## src/rtl/muldiv_pkg.sv

```systemverilog
// Shared encodings for the iterative multiply/divide unit.
package muldiv_pkg;

   localparam int unsigned MD_WIDTH  = 16;
   localparam logic [3:0]  ITER_LAST = 4'd15;

   typedef enum logic [1:0] {
      MD_MULT  = 2'b00,
      MD_MULTU = 2'b01,
      MD_DIV   = 2'b10,
      MD_DIVU  = 2'b11
   } md_op_e;

   typedef enum logic [1:0] {
      MD_IDLE = 2'd0,
      MD_CALC = 2'd1,
      MD_FIX  = 2'd2
   } md_state_e;

   function automatic logic md_is_signed(input md_op_e op);
      return !op[0];
   endfunction

   function automatic logic md_is_div(input md_op_e op);
      return op[1];
   endfunction

endpackage

```

## src/rtl/muldiv_signfix.sv

```systemverilog
// Conditional two's-complement negation: magnitude at capture, sign restore at FIX.
module muldiv_signfix #(
   parameter int unsigned W = 16
) (
   input  logic [W-1:0] val,
   input  logic         neg,
   output logic [W-1:0] mag_c
);

   always_comb mag_c = neg ? (~val + W'(1)) : val;

endmodule

```

## src/rtl/muldiv_unit.sv

```systemverilog
// Iterative shift-add multiplier / restoring divider owning the Hi and Lo registers.
module muldiv_unit
   import muldiv_pkg::*;
#(
   parameter int unsigned WIDTH = MD_WIDTH,
   parameter int unsigned ITER  = MD_WIDTH
) (
   input  logic             clk,
   input  logic             rest,
   input  logic             start,
   input  logic [1:0]       op,
   input  logic [WIDTH-1:0] operand_a,
   input  logic [WIDTH-1:0] operand_b,
   input  logic             hi_we,
   input  logic             lo_we,
   input  logic [WIDTH-1:0] wr_data,
   output logic             busy,
   output logic             done,
   output logic             div_by_zero,
   output logic [WIDTH-1:0] Hi,
   output logic [WIDTH-1:0] Lo
);

   localparam logic [3:0] CNT_LAST = 4'(ITER - 1);

   md_state_e        state_q, state_d;
   md_op_e           op_q, op_d;
   logic [3:0]       cnt_q, cnt_d;
   logic             sign_a_q, sign_a_d;
   logic             neg_q, neg_d;
   logic [WIDTH-1:0] acc_hi_q, acc_hi_d;
   logic [WIDTH-1:0] acc_lo_q, acc_lo_d;
   logic [WIDTH-1:0] mag_b_q, mag_b_d;
   logic [WIDTH-1:0] raw_a_q, raw_a_d;
   logic [WIDTH-1:0] hi_q, hi_d;
   logic [WIDTH-1:0] lo_q, lo_d;
   logic             busy_q, busy_d;
   logic             done_q, done_d;
   logic             dbz_q, dbz_d;

   logic               sa_c, sb_c;
   logic [WIDTH-1:0]   mag_a_c, mag_b_c;
   logic [WIDTH:0]     mul_sum_c;
   logic [WIDTH:0]     div_shift_c;
   logic [WIDTH+1:0]   div_diff_c;
   logic               div_borrow_c;
   logic [2*WIDTH-1:0] prod_fix_c;
   logic [WIDTH-1:0]   quo_fix_c, rem_fix_c;

   assign sa_c = md_is_signed(md_op_e'(op)) & operand_a[WIDTH-1];
   assign sb_c = md_is_signed(md_op_e'(op)) & operand_b[WIDTH-1];

   muldiv_signfix #(.W(WIDTH)) u_abs_a (.val(operand_a), .neg(sa_c), .mag_c(mag_a_c));
   muldiv_signfix #(.W(WIDTH)) u_abs_b (.val(operand_b), .neg(sb_c), .mag_c(mag_b_c));

   muldiv_signfix #(.W(2*WIDTH)) u_fix_prod (
      .val({acc_hi_q, acc_lo_q}), .neg(neg_q), .mag_c(prod_fix_c));
   muldiv_signfix #(.W(WIDTH)) u_fix_quo (.val(acc_lo_q), .neg(neg_q), .mag_c(quo_fix_c));
   muldiv_signfix #(.W(WIDTH)) u_fix_rem (.val(acc_hi_q), .neg(sign_a_q), .mag_c(rem_fix_c));

   // One iteration of each algorithm; the remainder always fits WIDTH bits after a step.
   assign mul_sum_c    = {1'b0, acc_hi_q} + (acc_lo_q[0] ? {1'b0, mag_b_q} : '0);
   assign div_shift_c  = {acc_hi_q, acc_lo_q[WIDTH-1]};
   assign div_diff_c   = {1'b0, div_shift_c} - {2'b00, mag_b_q};
   assign div_borrow_c = div_diff_c[WIDTH+1];

   always_comb begin
      state_d  = state_q;
      op_d     = op_q;
      cnt_d    = cnt_q;
      sign_a_d = sign_a_q;
      neg_d    = neg_q;
      acc_hi_d = acc_hi_q;
      acc_lo_d = acc_lo_q;
      mag_b_d  = mag_b_q;
      raw_a_d  = raw_a_q;
      hi_d     = hi_q;
      lo_d     = lo_q;
      busy_d   = busy_q;
      done_d   = 1'b0;
      dbz_d    = dbz_q;

      unique case (state_q)
         MD_IDLE: begin
            if (hi_we) hi_d = wr_data;
            if (lo_we) lo_d = wr_data;
            if (start) begin
               op_d     = md_op_e'(op);
               sign_a_d = sa_c;
               neg_d    = sa_c ^ sb_c;
               acc_hi_d = '0;
               acc_lo_d = mag_a_c;
               mag_b_d  = mag_b_c;
               raw_a_d  = operand_a;
               cnt_d    = '0;
               dbz_d    = 1'b0;
               busy_d   = 1'b1;
               state_d  = MD_CALC;
            end
         end
         MD_CALC: begin
            cnt_d = cnt_q + 4'd1;
            if (md_is_div(op_q)) begin
               acc_hi_d = div_borrow_c ? div_shift_c[WIDTH-1:0] : div_diff_c[WIDTH-1:0];
               acc_lo_d = {acc_lo_q[WIDTH-2:0], ~div_borrow_c};
            end else begin
               acc_hi_d = mul_sum_c[WIDTH:1];
               acc_lo_d = {mul_sum_c[0], acc_lo_q[WIDTH-1:1]};
            end
            if (cnt_q == CNT_LAST) state_d = MD_FIX;
         end
         MD_FIX: begin
            state_d = MD_IDLE;
            busy_d  = 1'b0;
            done_d  = 1'b1;
            if (md_is_div(op_q)) begin
               if (mag_b_q == '0) begin
                  hi_d  = raw_a_q;
                  lo_d  = '1;
                  dbz_d = 1'b1;
               end else begin
                  hi_d = rem_fix_c;
                  lo_d = quo_fix_c;
               end
            end else begin
               hi_d = prod_fix_c[2*WIDTH-1:WIDTH];
               lo_d = prod_fix_c[WIDTH-1:0];
            end
         end
         default: state_d = MD_IDLE;
      endcase
   end

   always_ff @(posedge clk or posedge rest) begin
      if (rest) begin
         state_q  <= MD_IDLE;
         op_q     <= MD_MULT;
         cnt_q    <= '0;
         sign_a_q <= 1'b0;
         neg_q    <= 1'b0;
         acc_hi_q <= '0;
         acc_lo_q <= '0;
         mag_b_q  <= '0;
         raw_a_q  <= '0;
         hi_q     <= '0;
         lo_q     <= '0;
         busy_q   <= 1'b0;
         done_q   <= 1'b0;
         dbz_q    <= 1'b0;
      end else begin
         state_q  <= state_d;
         op_q     <= op_d;
         cnt_q    <= cnt_d;
         sign_a_q <= sign_a_d;
         neg_q    <= neg_d;
         acc_hi_q <= acc_hi_d;
         acc_lo_q <= acc_lo_d;
         mag_b_q  <= mag_b_d;
         raw_a_q  <= raw_a_d;
         hi_q     <= hi_d;
         lo_q     <= lo_d;
         busy_q   <= busy_d;
         done_q   <= done_d;
         dbz_q    <= dbz_d;
      end
   end

   assign busy        = busy_q;
   assign done        = done_q;
   assign div_by_zero = dbz_q;
   assign Hi          = hi_q;
   assign Lo          = lo_q;

endmodule

```

## config.mk

```make
export PLATFORM = asap7
export DESIGN_NAME = muldiv_unit
export DESIGN_NICKNAME = d
export VERILOG_FILES = /design/src/rtl/muldiv_pkg.sv /design/src/rtl/muldiv_signfix.sv /design/src/rtl/muldiv_unit.sv
export SDC_FILE = /design/constraint.sdc
export NUM_CORES = 1
export LEC_CHECK = 0
export BUFFER_PORTS_ARGS = -buffer_cell BUFx2_ASAP7_75t_R
export CORE_UTILIZATION = 53
export CORNER = BC
export DETAILED_ROUTE_END_ITERATION = 7
export GPL_TIMING_DRIVEN = 0
export PLACE_DENSITY = 0.73
export SYNTH_ARGS = -nofsm -noshare
export SYNTH_HDL_FRONTEND = slang
export SYNTH_HIERARCHICAL = 1
export SYNTH_MINIMUM_KEEP_SIZE = 0
export SYNTH_SLANG_ARGS = --single-unit
```

## constraint.sdc

```tcl
# times in ps, capacitances in fF
create_clock -name clk -period 480 [get_ports clk]
set_input_delay 72 -clock clk [delete_from_list [all_inputs] [get_ports clk]]
set_output_delay 72 -clock clk [all_outputs]
set_load 0.5 [all_outputs]
```

### Yosys cells after proc, flatten, opt, wreduce, memory -nomap -nowiden

Cells that the tools add are included.

| word-level totals | value |
|---|---|
| flip-flop bits (word level) | 109 |
| logic and storage cells | 85 |
| input port bits | 55 |
| output and inout bits | 35 |

| cells by class | value |
|---|---|
| multiplexer cells | 33 |
| reduce and logical (&&, ||, !) cells | 12 |
| add/sub/neg operators | 8 |
| eq/ne operators | 9 |
| bitwise operators | 9 |

Operator list:

| operator | number |
|---|---|
| $mux 16 | 16 |
| $pmux 16 s2 | 4 |
| $add 16x1->16 const B | 4 |
| $not 16->16 | 4 |
| $add 32x1->32 const B | 1 |
| $mux 32 | 1 |
| $not 32->32 | 1 |
| $sub 17x16->18 | 1 |
| $add 16x16->17 | 1 |
| $logic_not 16->1 | 1 |
| $ne 2x2->1 const B | 6 |
| $reduce_and 2->1 | 6 |
| $pmux 4 s2 | 1 |
| $mux 1 | 5 |
| $add 4x1->4 const B | 1 |
| $eq 4x4->1 const B | 1 |
| $mux 2 | 2 |
| $mux 4 | 1 |
| $pmux 1 s2 | 2 |
| $pmux 2 s2 | 1 |
| $reduce_and 4->1 | 1 |
| $reduce_bool 2->1 | 2 |
| $and 1x1->1 | 2 |
| $eq 2x1->1 const B | 1 |
| other kinds (5) | 5 |

### Logic depth before layout (Yosys ltp)

Gate-level depths: netlist (run 1).

| logic depth | value |
|---|---|
| depth in word-level cells | 6 |
| mapped depth | 15 |
| depth with buffers taken out | 12 |

### Hierarchy

Netlist (run 1), hierarchy kept.

Modules (own cells, without submodules):

| module | seq. area each (µm²) | instances | cells each | area an instance (µm²) |
|---|---|---|---|---|
| muldiv_unit | 40.941 | 1 | 962 | 125.563 |
| muldiv_signfix (u_abs_a ...) | 0.000 | 4 | 44 | 5.336 |
| muldiv_signfix (u_fix_prod) | 0.000 | 1 | 108 | 13.312 |

### Worst setup path before layout (run 1)

Ideal clock, no wire load.

| timing | value |
|---|---|
| path type | flip-flop to flip-flop |
| start | reg acc_lo_q[0] |
| end | reg acc_hi_q[15] |
| arrival | 369.1 ps |
| setup slack | 105.2 ps |
| period minus slack after synthesis | 374.8 ps |
| required time | 474.3 ps |
| library setup time | 5.7 ps |
| stages on the path, launching flop included | 16 |
| path buffers | 3 |
| cells stage by stage | DFFASRHQNx1 BUFx4f BUFx2 BUFx2 OR3x1 INVx1 FAx1 NOR2x1 MAJx2 AO21x1 AOI211x1 OA31x2 NOR2x1 OA211x2 OR3x1 AO32x1 |

| on the way | value |
|---|---|
| longest elaborated chain between the ends | 4 |

RTL lines:

| item | line | RTL |
|---|---|---|
| start, declared | muldiv_unit.sv:32 | `logic [WIDTH-1:0] acc_lo_q, acc_lo_d;` |
| start signal, assigned | muldiv_unit.sv:157 | `acc_lo_q <= acc_lo_d;` |
| $mux 16 | muldiv_unit.sv:62 | `assign mul_sum_c = {1'b0, acc_hi_q} + (acc_lo_q[0] ? {1'b0, mag_b_q} : '0);` |
| $add 16x16->17 | muldiv_unit.sv:62 |  |
| $mux 16 | muldiv_unit.sv:103 | `if (md_is_div(op_q)) begin` |
| $pmux 16 s2 | muldiv_unit.sv:83 | `unique case (state_q)` |
| end signal, assigned | muldiv_unit.sv:156 | `acc_hi_q <= acc_hi_d;` |
| end, declared | muldiv_unit.sv:31 | `logic [WIDTH-1:0] acc_hi_q, acc_hi_d;` |

Every way passes these cells.
A chain may end at the register's enable or synchronous reset.

### Worst setup path in the final report (run 1)

Same ends and word-level chain as after synthesis.

==> impl_metrics.xml, run 1 <==
<?xml version="1.0" encoding="UTF-8"?>
<metrics>
  <group name="cts">
    <metric name="cts_setup_buffers" unit="">0</metric>
    <metric name="numClockSinks" unit="">108</metric>
    <metric name="root_buffer" unit="">BUFx4_ASAP7_75t_R</metric>
    <metric name="tritoncts.num_buffers" unit="">9</metric>
    <metric name="cts-root-to-sink-buffers" unit="">2</metric>
    <metric name="post_cts_resized" unit="">0</metric>
    <metric name="cts_tree" unit="">done</metric>
    <metric name="htree_levels" unit="">3</metric>
    <metric name="holdBufCountCts" unit="">0</metric>
    <metric name="clock_pin_slew_on_the_worst_setup_and_hold_paths" unit="ps">28</metric>
    <metric name="clock_latency" unit="ps">55</metric>
  </group>
  <group name="grt">
    <metric name="grt_overflow" unit="">0</metric>
    <metric name="grt.total_usage" unit="%">12.8</metric>
    <metric name="grt_pass1_wl" unit="µm">6150</metric>
    <metric name="grt_max_degree" unit="">42</metric>
    <metric name="grt_pass1_vias" unit="">11163</metric>
  </group>
  <group name="floorplan">
    <metric name="initial_core_util" unit="%">53.5</metric>
    <metric name="num_io_pins" unit="">90</metric>
    <metric name="core_area" unit="µm²">300</metric>
    <metric name="die_x_extent" unit="µm">19.4</metric>
    <metric name="fp.dieH" unit="µm">19.4</metric>
    <metric name="dieArea" unit="µm²">376</metric>
    <metric name="core.rowCount" unit="">64</metric>
  </group>
  <group name="critical_path">
    <metric name="setup.worst_path.end_class" unit="">flip-flop</metric>
    <metric name="timing.setup.critical_path_class" unit="">flip-flop to flip-flop</metric>
    <metric name="rr_startpoint" unit="">acc_lo_q[0]</metric>
    <metric name="critPathSlowestCell" unit="">DFFASRHQNx1_ASAP7_75t_R</metric>
    <metric name="ff2ff_path_depth" unit="">15</metric>
    <metric name="cp.required" unit="ps">530</metric>
    <metric name="crit_path_start_kind" unit="">flip-flop</metric>
    <metric name="cp_max_fo" unit="">10</metric>
    <metric name="critical_path.cell_chain" unit="">BUFx4f, BUFx2, BUFx2, OR3x1, INVx1, FAx1, NOR2x1, MAJx2, AO21x1, AOI211x1, OA31x2, NOR2x1, OA211x2, OR3x1, AO32x1</metric>
    <metric name="worst-path-buf-inv" unit="">4</metric>
    <metric name="critical_path.top_delay_family" unit="">compound AO/OA/AOI/OAI gates</metric>
    <metric name="timing.critical_path.arrival" unit="ps">480</metric>
    <metric name="path_depth" unit="">15</metric>
    <metric name="reg2reg_setup_slack" unit="ps">50</metric>
    <metric name="r2r_end" unit="">acc_hi_q[15]</metric>
    <metric name="critical_path.max_stage_delay" unit="ps">53</metric>
  </group>
  <group name="sta">
    <metric name="tns" unit="ps">0</metric>
    <metric name="period_needed" unit="ps">430</metric>
    <metric name="final.setup_skew" unit="ps">5.92</metric>
    <metric name="fmax" unit="GHz">2.33</metric>
    <metric name="setup_viol_count_final" unit="">0</metric>
    <metric name="slew_violations" unit="">0</metric>
    <metric name="report.final.hold_viol_count" unit="">0</metric>
    <metric name="worst-slew-pin-transition" unit="ps">134</metric>
    <metric name="finalHoldWorstSlack" unit="ps">33.2</metric>
    <metric name="slew-limit-headroom" unit="%">58.0</metric>
    <metric name="layout_worst_path_cycle_share" unit="%">89.5</metric>
    <metric name="rsz0062_at_grt" unit="">false</metric>
  </group>
  <group name="synth">
    <metric name="synth.yosys.warnings" unit="">37</metric>
    <metric name="netlist-cell-type-count" unit="">49</metric>
    <metric name="largest_family_of_logic_cells_by_synthesized_area" unit="">compound AO/OA/AOI/OAI gates</metric>
    <metric name="synth_xor_xnor_area_share" unit="%">15.6</metric>
    <metric name="synth.cell_area" unit="µm²">160</metric>
    <metric name="synth_compound_area_share" unit="%">27.4</metric>
    <metric name="yosysSeqAreaShare" unit="%">25.6</metric>
    <metric name="synth-simple-area-share" unit="%">22.3</metric>
    <metric name="largest_cells_by_area_after_synthesis" unit="">DFFASRHQNx1_ASAP7_75t_R (26%), OA21x2_ASAP7_75t_R (8.4%), XNOR2x2_ASAP7_75t_R (7.4%)</metric>
    <metric name="yosys.area.top_type_share" unit="%">25.6</metric>
    <metric name="yosys.area_share.adder" unit="%">1.48</metric>
    <metric name="cell_type_contributing_the_most_total_cell_area_after_synthesis" unit="">DFFASRHQNx1_ASAP7_75t_R</metric>
    <metric name="postSynthCellCount" unit="">1246</metric>
    <metric name="ys_seq_elements" unit="">108</metric>
    <metric name="synth_area_per_cell" unit="µm²">0.129</metric>
  </group>
  <group name="detailed_routing">
    <metric name="detail_route.first_pass.iterations" unit="">5</metric>
    <metric name="wl" unit="µm">4070</metric>
    <metric name="route.detailed.drc" unit="">0</metric>
    <metric name="antenna_violating_nets_post_route" unit="">0</metric>
    <metric name="vias" unit="">12883</metric>
    <metric name="drt-initial-drc-count" unit="">472</metric>
    <metric name="wire_per_inst" unit="µm">2.57</metric>
    <metric name="via_per_inst" unit="">8.12</metric>
  </group>
  <group name="placed_design">
    <metric name="post-dp-hpwl" unit="µm">3150</metric>
    <metric name="globalplace.congestion" unit="">0.620</metric>
    <metric name="port_buffers" unit="">88</metric>
    <metric name="detailed_place.area" unit="µm²">176</metric>
  </group>
  <group name="cells_and_area">
    <metric name="n_antenna_cell" unit="">0</metric>
    <metric name="multi_input_comb_area" unit="µm²">107</metric>
    <metric name="filler_cell_count_in_the_final_layout" unit="">1703</metric>
    <metric name="area_growth_syn_to_layout" unit="%">11.1</metric>
    <metric name="num-nets-final" unit="">1511</metric>
    <metric name="final_layout_size_suffix_gt1_share" unit="%">45.2</metric>
    <metric name="most-common-layout-cells" unit="">BUFx2_ASAP7_75t_R (160), OA21x2_ASAP7_75t_R (132), AO21x1_ASAP7_75t_R (128)</metric>
    <metric name="sequential_cell_area" unit="µm²">40.9</metric>
    <metric name="final_instance_area" unit="µm²">178</metric>
    <metric name="layout_commonest_cell" unit="">BUFx2_ASAP7_75t_R</metric>
  </group>
  <group name="worst_hold_path">
    <metric name="worstHoldPathType" unit="">input port to async pin</metric>
  </group>
  <group name="power_and_ir_drop">
    <metric name="vdd.ir_drop.worst" unit="mV">5.62</metric>
    <metric name="power_per_cell_area" unit="mW/mm²">23900</metric>
    <metric name="total_leakage_power" unit="nW">109</metric>
    <metric name="total_power" unit="mW">4.24</metric>
  </group>
  <group name="run_status">
    <metric name="run_status" unit="">completed</metric>
  </group>
  <group name="job">
    <metric name="max_cap_check_violation_count" unit="">0</metric>
  </group>
</metrics>
stage by stage:
step           worst slack (ps)  util [%]  cells
6_report                   50.4      59.4   1587
5_1_grt                    40.2      59.4   1587
4_1_cts                    55.4      59.4   1587
3_5_place_dp               60.3      58.7   1571
3_3_place_gp               60.3      58.4   1569
2_1_floorplan               105         -   1353
logic make-up (layout without fill, tap and decap cells):
kind of cell | after synthesis | count (layout)
other | 1 | 108
AOI/OAI and AO/OA | 404 | 404
xor gates and xnor gates | 154 | 154
DFF | 108 | 108
buffers and inverters | 184 | 290
adders and majority gates | 17 | 17
and+or+nand+nor | 378 | 378
per-layer routing:
metal | vias to the layer above | wire length (µm) | GRT usage (%)
M7 | - | 0 | 0
M6 | 0 | 2 | 0
M5 | 6 | 43 | 1.39
M4 | 72 | 559 | 3.45
M3 | 1090 | 1870 | 24.1
M2 | 7056 | 1590 | 33.8
M1 | 4659 | - | -
worst register-to-register path: stages, from the launching register on:
cell                     delay [ps]
DFFASRHQNx1_ASAP7_75t_R          53
BUFx4f_ASAP7_75t_R               25
BUFx2_ASAP7_75t_R                34
BUFx2_ASAP7_75t_R                37
OR3x1_ASAP7_75t_R                20
INVx1_ASAP7_75t_R                11
FAx1_ASAP7_75t_R                 34
NOR2x1_ASAP7_75t_R               17
MAJx2_ASAP7_75t_R                24
AO21x1_ASAP7_75t_R               22
AOI211x1_ASAP7_75t_R             31
OA31x2_ASAP7_75t_R               38
NOR2x1_ASAP7_75t_R               14
OA211x2_ASAP7_75t_R              24
OR3x1_ASAP7_75t_R                20
AO32x1_ASAP7_75t_R               23
report_power, final:
part | internal, mW | switching (mW) | total (mW)
clock network | 0.0596 | 0.138 | 0.198
registers | 0.596 | 0.128 | 0.724
logic | 1.81 | 1.51 | 3.32
total | 2.46 | 1.78 | 4.24
registers in the layout, indices dropped and copies added (netlist names), 2 cells and up:
register,cells
Hi,16
Lo,16
acc_hi_q,16
acc_lo_q,16
mag_b_q,16
raw_a_q,16
cnt_q,4
state_q,2
how the worst max path moves through the flow:
| stage | start | end | slack, ps |
|---|---|---|---|
| 2_1_floorplan | acc_lo_q[0] | acc_hi_q[15] | 105 |
| 3_3_place_gp | acc_lo_q[0] | acc_hi_q[15] | 60 |
| 3_5_place_dp | acc_lo_q[0] | acc_hi_q[15] | 60 |
| 4_1_cts | acc_lo_q[0] | acc_hi_q[15] | 55 |
| 5_1_grt | acc_lo_q[0] | acc_hi_q[15] | 40 |
| 6_report | acc_lo_q[0] | acc_hi_q[15] | 50 |
layout make-up:
cell class                 instances  share of cell area (%)
sequential                       108                    23.0
timing repair buffer              90                    3.97
clock inverter                     7                   0.746
clock buffer                       9                   0.516
tie                              108                    2.65
tap                              128                    2.10
inverter                          90                    2.42
multi-input combinational        953                    60.1
buffer                            94                    4.46
synth_stat cells, drive strengths merged:
cell type,count
OA21,132
AO21,128
DFFASRHQN,108
NAND2,99
BUF,94
INV,90
XNOR2,84
XOR2,70
OR3,52
OR4,46
AND2,44
NOR2,44
OA211,40
OR2,35
AND3,30
AO32,26
AOI21,16
AO22,15
MAJ,15
OR5,15
AO221,14
OAI21,10
OA31,9
AND4,5
AOI211,5
NAND3,3
NOR3,3
AND5,2
AO31,2
AOI221,2
FA,2
OA222,2
AO222,1
AOI22,1
OA22,1
TIEHI,1
Note: power is estimated with default switching activity, not from simulation.
==> run 2: changes to the inputs <==
Settings changed: BUFFER_PORTS_ARGS -buffer_cell BUFx2_ASAP7_75t_R to -buffer_cell BUFx4_ASAP7_75t_R.
==> impl_metrics.xml, run 2 (synthesized netlist as in run 1, its figures left out) <==
<?xml version="1.0" encoding="UTF-8"?>
<metrics>
  <group name="detailed_routing">
    <metric name="drt-initial-drc-count" unit="">427</metric>
    <metric name="via_per_inst" unit="">8.18</metric>
    <metric name="wire_per_inst" unit="µm">2.55</metric>
    <metric name="antenna_violating_nets_post_route" unit="">0</metric>
    <metric name="wl" unit="µm">4040</metric>
    <metric name="route.detailed.drc" unit="">0</metric>
    <metric name="vias" unit="">12979</metric>
    <metric name="detail_route.first_pass.iterations" unit="">5</metric>
  </group>
  <group name="grt">
    <metric name="groute.layer.m4.usage" unit="%">3.06</metric>
    <metric name="grt_max_degree" unit="">39</metric>
    <metric name="grt.busiest_layer" unit="">M2</metric>
    <metric name="grt.total_usage" unit="%">12.7</metric>
    <metric name="global_route.usage.m2" unit="%">34.0</metric>
    <metric name="grt_pass1_vias" unit="">10832</metric>
    <metric name="grt.m3_usage" unit="%">23.3</metric>
    <metric name="grt_overflow" unit="">0</metric>
    <metric name="grt_pass1_wl" unit="µm">6060</metric>
  </group>
  <group name="critical_path">
    <metric name="worst-path-buf-inv" unit="">4</metric>
    <metric name="ff2ff_path_depth" unit="">15</metric>
    <metric name="critical_path.top_delay_family" unit="">compound AO/OA/AOI/OAI gates</metric>
    <metric name="reg2reg_setup_slack" unit="ps">48</metric>
    <metric name="timing.critical_path.arrival" unit="ps">483</metric>
    <metric name="critical_path.max_stage_delay" unit="ps">53</metric>
    <metric name="critPathSlowestCell" unit="">DFFASRHQNx1_ASAP7_75t_R</metric>
    <metric name="cp_max_fo" unit="">10</metric>
    <metric name="setup.worst_path.end_class" unit="">flip-flop</metric>
    <metric name="cp.required" unit="ps">532</metric>
    <metric name="timing.setup.critical_path_class" unit="">flip-flop to flip-flop</metric>
    <metric name="rr_startpoint" unit="">acc_lo_q[0]</metric>
    <metric name="critical_path.cell_chain" unit="">BUFx4f, BUFx2, BUFx2, OR3x1, INVx1, FAx1, NOR2x1, MAJx2, AO21x1, AOI211x1, OA31x2, NOR2x1, OA211x2, OR3x1, AO32x1</metric>
    <metric name="crit_path_start_kind" unit="">flip-flop</metric>
    <metric name="r2r_end" unit="">acc_hi_q[15]</metric>
  </group>
  <group name="floorplan">
    <metric name="core.rowCount" unit="">64</metric>
    <metric name="num_io_pins" unit="">90</metric>
    <metric name="core_area" unit="µm²">300</metric>
    <metric name="die_x_extent" unit="µm">19.4</metric>
    <metric name="dieArea" unit="µm²">376</metric>
    <metric name="fp.dieH" unit="µm">19.4</metric>
    <metric name="initial_core_util" unit="%">53.5</metric>
  </group>
  <group name="cells_and_area">
    <metric name="most-common-layout-cells" unit="">OA21x2_ASAP7_75t_R (132), AO21x1_ASAP7_75t_R (128), DFFASRHQNx1_ASAP7_75t_R (108), TIEHIx1_ASAP7_75t_R (108), NAND2x1_ASAP7_75t_R (99)</metric>
    <metric name="fin_cells" unit="">1587</metric>
    <metric name="final_layout_size_suffix_gt1_share" unit="%">45.2</metric>
    <metric name="layout_commonest_cell" unit="">OA21x2_ASAP7_75t_R</metric>
    <metric name="n_antenna_cell" unit="">0</metric>
    <metric name="num-nets-final" unit="">1511</metric>
    <metric name="area_growth_syn_to_layout" unit="%">12.7</metric>
    <metric name="filler_cell_count_in_the_final_layout" unit="">1647</metric>
    <metric name="final_instance_area" unit="µm²">181</metric>
  </group>
  <group name="job">
    <metric name="max_cap_check_violation_count" unit="">0</metric>
  </group>
  <group name="cts">
    <metric name="numClockSinks" unit="">108</metric>
    <metric name="cts_tree" unit="">done</metric>
    <metric name="root_buffer" unit="">BUFx4_ASAP7_75t_R</metric>
    <metric name="clock_latency" unit="ps">56</metric>
    <metric name="clock_pin_slew_on_the_worst_setup_and_hold_paths" unit="ps">30</metric>
    <metric name="holdBufCountCts" unit="">0</metric>
    <metric name="cts-root-to-sink-buffers" unit="">2</metric>
    <metric name="post_cts_resized" unit="">0</metric>
    <metric name="tritoncts.num_buffers" unit="">9</metric>
    <metric name="cts_setup_buffers" unit="">0</metric>
    <metric name="htree_levels" unit="">3</metric>
  </group>
  <group name="placed_design">
    <metric name="detailed_place.area" unit="µm²">178</metric>
    <metric name="port_buffers" unit="">88</metric>
    <metric name="placed_cells" unit="">1571</metric>
    <metric name="post-dp-hpwl" unit="µm">3130</metric>
    <metric name="globalplace.congestion" unit="">0.622</metric>
  </group>
  <group name="sta">
    <metric name="worst-slew-pin-transition" unit="ps">118</metric>
    <metric name="final.setup_skew" unit="ps">6.83</metric>
    <metric name="period_needed" unit="ps">432</metric>
    <metric name="slew-limit-headroom" unit="%">63.3</metric>
    <metric name="fmax" unit="GHz">2.32</metric>
    <metric name="tns" unit="ps">0</metric>
    <metric name="setup_viol_count_final" unit="">0</metric>
    <metric name="layout_worst_path_cycle_share" unit="%">89.9</metric>
    <metric name="rsz0062_at_grt" unit="">false</metric>
    <metric name="slew_violations" unit="">0</metric>
    <metric name="report.final.hold_viol_count" unit="">0</metric>
  </group>
  <group name="run_status">
    <metric name="run_status" unit="">completed</metric>
  </group>
  <group name="power_and_ir_drop">
    <metric name="vdd.ir_drop.worst" unit="mV">6.02</metric>
    <metric name="total_leakage_power" unit="nW">113</metric>
    <metric name="power_per_cell_area" unit="mW/mm²">23800</metric>
  </group>
  <group name="worst_hold_path">
    <metric name="worstHoldPathType" unit="">input port to async pin</metric>
  </group>
</metrics>
run 2: through the flow:
step | worst slack (ps) | power [mW] | hold slack [ps] | util [%]
2_1_floorplan | 105 | 3.63 | 45.4 | -
3_3_place_gp | 59.6 | 4.04 | 48.1 | 59.3
3_5_place_dp | 57.8 | 4.05 | 48.3 | 59.5
4_1_cts | 54.2 | 4.26 | 31.4 | 60.3
5_1_grt | 39.8 | 4.41 | 30.5 | 60.3
6_report | 48.4 | 4.29 | 29.6 | 60.3
run 2: how the worst max path moves through the flow:
| stage | from | end | slack [ps] | depth (start not counted) |
|---|---|---|---|---|
| after floorplan | acc_lo_q[0] | acc_hi_q[15] | 105 | 15 |
| after global placement | acc_lo_q[0] | acc_hi_q[15] | 60 | 15 |
| after detailed placement | acc_lo_q[0] | acc_hi_q[15] | 58 | 15 |
| after CTS | acc_lo_q[0] | acc_hi_q[15] | 54 | 15 |
| after global routing | acc_lo_q[0] | acc_hi_q[15] | 40 | 15 |
| final | acc_lo_q[0] | acc_hi_q[15] | 48 | 15 |
run 2: power by group:
| group | total, mW | switching [mW] | internal, mW |
|---|---|---|---|
| clock network | 0.211 | 0.138 | 0.0724 |
| logic | 3.36 | 1.51 | 1.85 |
| registers | 0.722 | 0.126 | 0.596 |
run 2: area by class of cell:
type | count | area, µm² | area share [%]
buffer | 94 | 7.93 | 4.39
clock buffer | 10 | 1.15 | 0.638
clock inverter | 6 | 1.08 | 0.598
inverter | 90 | 4.32 | 2.39
multi-input combinational | 953 | 107 | 59.3
sequential | 108 | 40.9 | 22.7
tap | 128 | 3.73 | 2.07
tie | 108 | 4.72 | 2.62
timing repair buffer | 90 | 9.62 | 5.33
run 2: routing by layer:
layer | routed length (µm) | up-vias
M4 | 552 | 80
M3 | 1830 | 1102
M7 | 0 | -
M2 | 1600 | 7133
M5 | 57 | 4
M6 | 1 | 0
M1 | - | 4660
==> run 3: changes to the inputs <==
Settings changed: PLACE_DENSITY 0.73 to 0.74, SYNTH_HIERARCHICAL 1 to not set, SYNTH_MINIMUM_KEEP_SIZE 0 to not set.
==> impl_metrics.xml, run 3 <==
<?xml version="1.0" encoding="UTF-8"?>
<metrics>
  <group name="run_status">
    <metric name="run_status" unit="">completed</metric>
  </group>
  <group name="sta">
    <metric name="slew-limit-headroom" unit="%">64.0</metric>
    <metric name="slew_violations" unit="">0</metric>
    <metric name="period_needed" unit="ps">433</metric>
    <metric name="fmax" unit="GHz">2.31</metric>
    <metric name="worst-slew-pin-transition" unit="ps">115</metric>
    <metric name="final.setup_skew" unit="ps">5.51</metric>
    <metric name="rsz0062_at_grt" unit="">false</metric>
    <metric name="setup_viol_count_final" unit="">0</metric>
    <metric name="layout_worst_path_cycle_share" unit="%">90.2</metric>
    <metric name="report.final.hold_viol_count" unit="">0</metric>
    <metric name="tns" unit="ps">0</metric>
  </group>
  <group name="detailed_routing">
    <metric name="antenna_violating_nets_post_route" unit="">0</metric>
    <metric name="wire_per_inst" unit="µm">2.58</metric>
    <metric name="wl" unit="µm">3810</metric>
    <metric name="m3_wirelength" unit="µm">1800</metric>
    <metric name="route.detailed.drc" unit="">0</metric>
    <metric name="vias" unit="">11839</metric>
    <metric name="top_layer" unit="">M6</metric>
    <metric name="wirelength_m2" unit="µm">1410</metric>
    <metric name="drt-initial-drc-count" unit="">260</metric>
    <metric name="wl_m4" unit="µm">536</metric>
    <metric name="detail_route.first_pass.iterations" unit="">4</metric>
    <metric name="via_per_inst" unit="">8.03</metric>
  </group>
  <group name="cts">
    <metric name="cts-root-to-sink-buffers" unit="">2</metric>
    <metric name="tritoncts.num_buffers" unit="">9</metric>
    <metric name="clock_latency" unit="ps">54</metric>
    <metric name="numClockSinks" unit="">108</metric>
    <metric name="holdBufCountCts" unit="">0</metric>
    <metric name="cts_setup_buffers" unit="">0</metric>
    <metric name="post_cts_resized" unit="">0</metric>
    <metric name="cts_tree" unit="">done</metric>
    <metric name="root_buffer" unit="">BUFx4_ASAP7_75t_R</metric>
    <metric name="clock_pin_slew_on_the_worst_setup_and_hold_paths" unit="ps">27</metric>
    <metric name="htree_levels" unit="">3</metric>
  </group>
  <group name="cells_and_area">
    <metric name="final_layout_size_suffix_gt1_share" unit="%">43.3</metric>
    <metric name="sequential_cell_area" unit="µm²">40.9</metric>
    <metric name="fin_cells" unit="">1475</metric>
    <metric name="area_growth_syn_to_layout" unit="%">13.7</metric>
    <metric name="filler_cell_count_in_the_final_layout" unit="">1585</metric>
    <metric name="multi_input_comb_area" unit="µm²">93.9</metric>
    <metric name="n_antenna_cell" unit="">0</metric>
    <metric name="most-common-layout-cells" unit="">AO21x1_ASAP7_75t_R (128), DFFASRHQNx1_ASAP7_75t_R (108), TIEHIx1_ASAP7_75t_R (108)</metric>
    <metric name="num-nets-final" unit="">1405</metric>
    <metric name="final_instance_area" unit="µm²">166</metric>
    <metric name="layout_commonest_cell" unit="">AO21x1_ASAP7_75t_R</metric>
  </group>
  <group name="synth">
    <metric name="cell_type_contributing_the_most_total_cell_area_after_synthesis" unit="">DFFASRHQNx1_ASAP7_75t_R</metric>
    <metric name="yosys.area.top_type_share" unit="%">28.1</metric>
    <metric name="synth_area_per_cell" unit="µm²">0.128</metric>
    <metric name="netlist-cell-type-count" unit="">47</metric>
    <metric name="synth.cell_area" unit="µm²">146</metric>
    <metric name="async_flop_share" unit="%">100</metric>
    <metric name="synth_common_cells" unit="">AO21x1_ASAP7_75t_R (128), DFFASRHQNx1_ASAP7_75t_R (108), XNOR2x2_ASAP7_75t_R (102), OA21x2_ASAP7_75t_R (92), INVx1_ASAP7_75t_R (90)</metric>
    <metric name="ys_seq_elements" unit="">108</metric>
    <metric name="synthFlopType" unit="">DFFASRHQNx1_ASAP7_75t_R</metric>
    <metric name="yosysMostFrequentCell" unit="">AO21x1_ASAP7_75t_R</metric>
    <metric name="largest_cells_by_area_after_synthesis" unit="">DFFASRHQNx1_ASAP7_75t_R (28%), XNOR2x2_ASAP7_75t_R (11%), AO21x1_ASAP7_75t_R (7.7%)</metric>
    <metric name="synth.yosys.warnings" unit="">1</metric>
    <metric name="yosysSeqAreaShare" unit="%">28.1</metric>
    <metric name="postSynthCellCount" unit="">1140</metric>
  </group>
  <group name="grt">
    <metric name="grt_pass1_wl" unit="µm">5690</metric>
    <metric name="grt_max_degree" unit="">53</metric>
    <metric name="grt.total_usage" unit="%">13.2</metric>
    <metric name="grt_pass1_vias" unit="">10189</metric>
    <metric name="grt_overflow" unit="">0</metric>
  </group>
  <group name="power_and_ir_drop">
    <metric name="vdd.ir_drop.worst" unit="mV">10.1</metric>
    <metric name="total_leakage_power" unit="nW">97.2</metric>
    <metric name="power_per_cell_area" unit="mW/mm²">23100</metric>
    <metric name="total_power" unit="mW">3.83</metric>
  </group>
  <group name="job">
    <metric name="max_cap_check_violation_count" unit="">0</metric>
  </group>
  <group name="placed_design">
    <metric name="globalplace.congestion" unit="">0.622</metric>
    <metric name="post-dp-hpwl" unit="µm">2980</metric>
    <metric name="port_buffers" unit="">88</metric>
    <metric name="placed_cells" unit="">1459</metric>
    <metric name="detailed_place.area" unit="µm²">164</metric>
  </group>
  <group name="worst_hold_path">
    <metric name="worstHoldPathType" unit="">input port to async pin</metric>
  </group>
  <group name="floorplan">
    <metric name="die_x_extent" unit="µm">18.6</metric>
    <metric name="dieArea" unit="µm²">345</metric>
    <metric name="num_io_pins" unit="">90</metric>
    <metric name="fp.dieH" unit="µm">18.6</metric>
    <metric name="initial_core_util" unit="%">53.6</metric>
    <metric name="core_area" unit="µm²">272</metric>
    <metric name="core.rowCount" unit="">61</metric>
  </group>
  <group name="critical_path">
    <metric name="timing.critical_path.arrival" unit="ps">484</metric>
    <metric name="setup.worst_path.end_class" unit="">flip-flop</metric>
    <metric name="cp.required" unit="ps">531</metric>
    <metric name="crit_path_start_kind" unit="">flip-flop</metric>
    <metric name="cp_max_fo" unit="">10</metric>
    <metric name="timing.setup.critical_path_class" unit="">flip-flop to flip-flop</metric>
  </group>
</metrics>
==> run 3: cell types whose count changed in the layout (fill, tap and decap cells not counted), sizes merged, moves of 14 or more <==
cell	delta
AND3	+25
AO32	-14
NAND2	-39
OA21	-40
OA22	+15
OAI21	+14
OR3	-18
OR4	-35
XNOR2	+19
XOR2	-49
==> run 3: stage by stage <==
step | hold slack (ps) | util, % | setup WS, ps
floorplan | 37.3 | - | 106
global placement | 40.0 | 59.9 | 61.1
detailed placement | 40.2 | 60.1 | 60.5
CTS | 24.8 | 60.9 | 56.7
global route | 24.1 | 60.9 | 43.6
finish | 25.6 | 60.9 | 47.1
==> run 3: critical path, cell delays in order, from the launching register on <==
cell and delay [ps]:
DFFASRHQNx1_ASAP7_75t_R 60, BUFx2_ASAP7_75t_R 32, BUFx2_ASAP7_75t_R 32, BUFx2_ASAP7_75t_R 33, BUFx2_ASAP7_75t_R 33, NOR2x1_ASAP7_75t_R 17, FAx1_ASAP7_75t_R 36, OA21x2_ASAP7_75t_R 24
OA21x2_ASAP7_75t_R 17, AO211x2_ASAP7_75t_R 25, AO211x2_ASAP7_75t_R 24, AND3x1_ASAP7_75t_R 18, AO221x1_ASAP7_75t_R 19, MAJx2_ASAP7_75t_R 18, AOI21x1_ASAP7_75t_R 6, OA211x2_ASAP7_75t_R 23
==> run 3: logic make-up (layout without fill, tap and decap cells) <==
group	Yosys count	count (layout)	synth area share, %
compound gates	372	372	27.8
xor+xnor	124	124	13.7
fa+ha+maj	16	16	1.54
buf+inv	181	287	7.42
flops	108	108	28.1
other cells	1	108	0.0300
simple gates	338	338	21.4
==> run 3: final timing paths <==
kind                             start            to  slack (ps)  depth (start not counted)
hold reg to reg                 Hi[13]        Hi[13]          41                          1
hold / removal                    rest  acc_hi_q[11]          26                          2
min in group clk                 op[1]       op_q[1]          35                          2
setup reg to reg           acc_lo_q[0]  acc_hi_q[15]          47                         15
max in group asynchronous         rest  acc_lo_q[12]         387                          3
setup / recovery           acc_lo_q[0]  acc_hi_q[15]          47                         15
==> run 3: cell type report <==
type / count / area share [%]
Multi-Input combinational cell: 850 / 56.7
Clock inverter: 6 / 0.634
Tap cell: 122 / 2.15
Buffer: 90 / 4.12
Timing Repair Buffer: 90 / 5.81
Inverter: 91 / 2.43
Sequential cell: 108 / 24.7
Tie cell: 108 / 2.85
Clock buffer: 10 / 0.598
==> run 3: per-layer routing <==
layer	vias up	global-route usage, %
M6	0	0
M1	4257	-
M4	67	4.01
M3	997	25.9
M5	2	2.18
M7	-	0
M2	6516	32.4
==> run 3: power breakdown <==
group / switching, mW / internal, mW
combinational: 1.31 / 1.58
clock: 0.133 / 0.0599
sequential: 0.155 / 0.590
total: 1.60 / 2.23
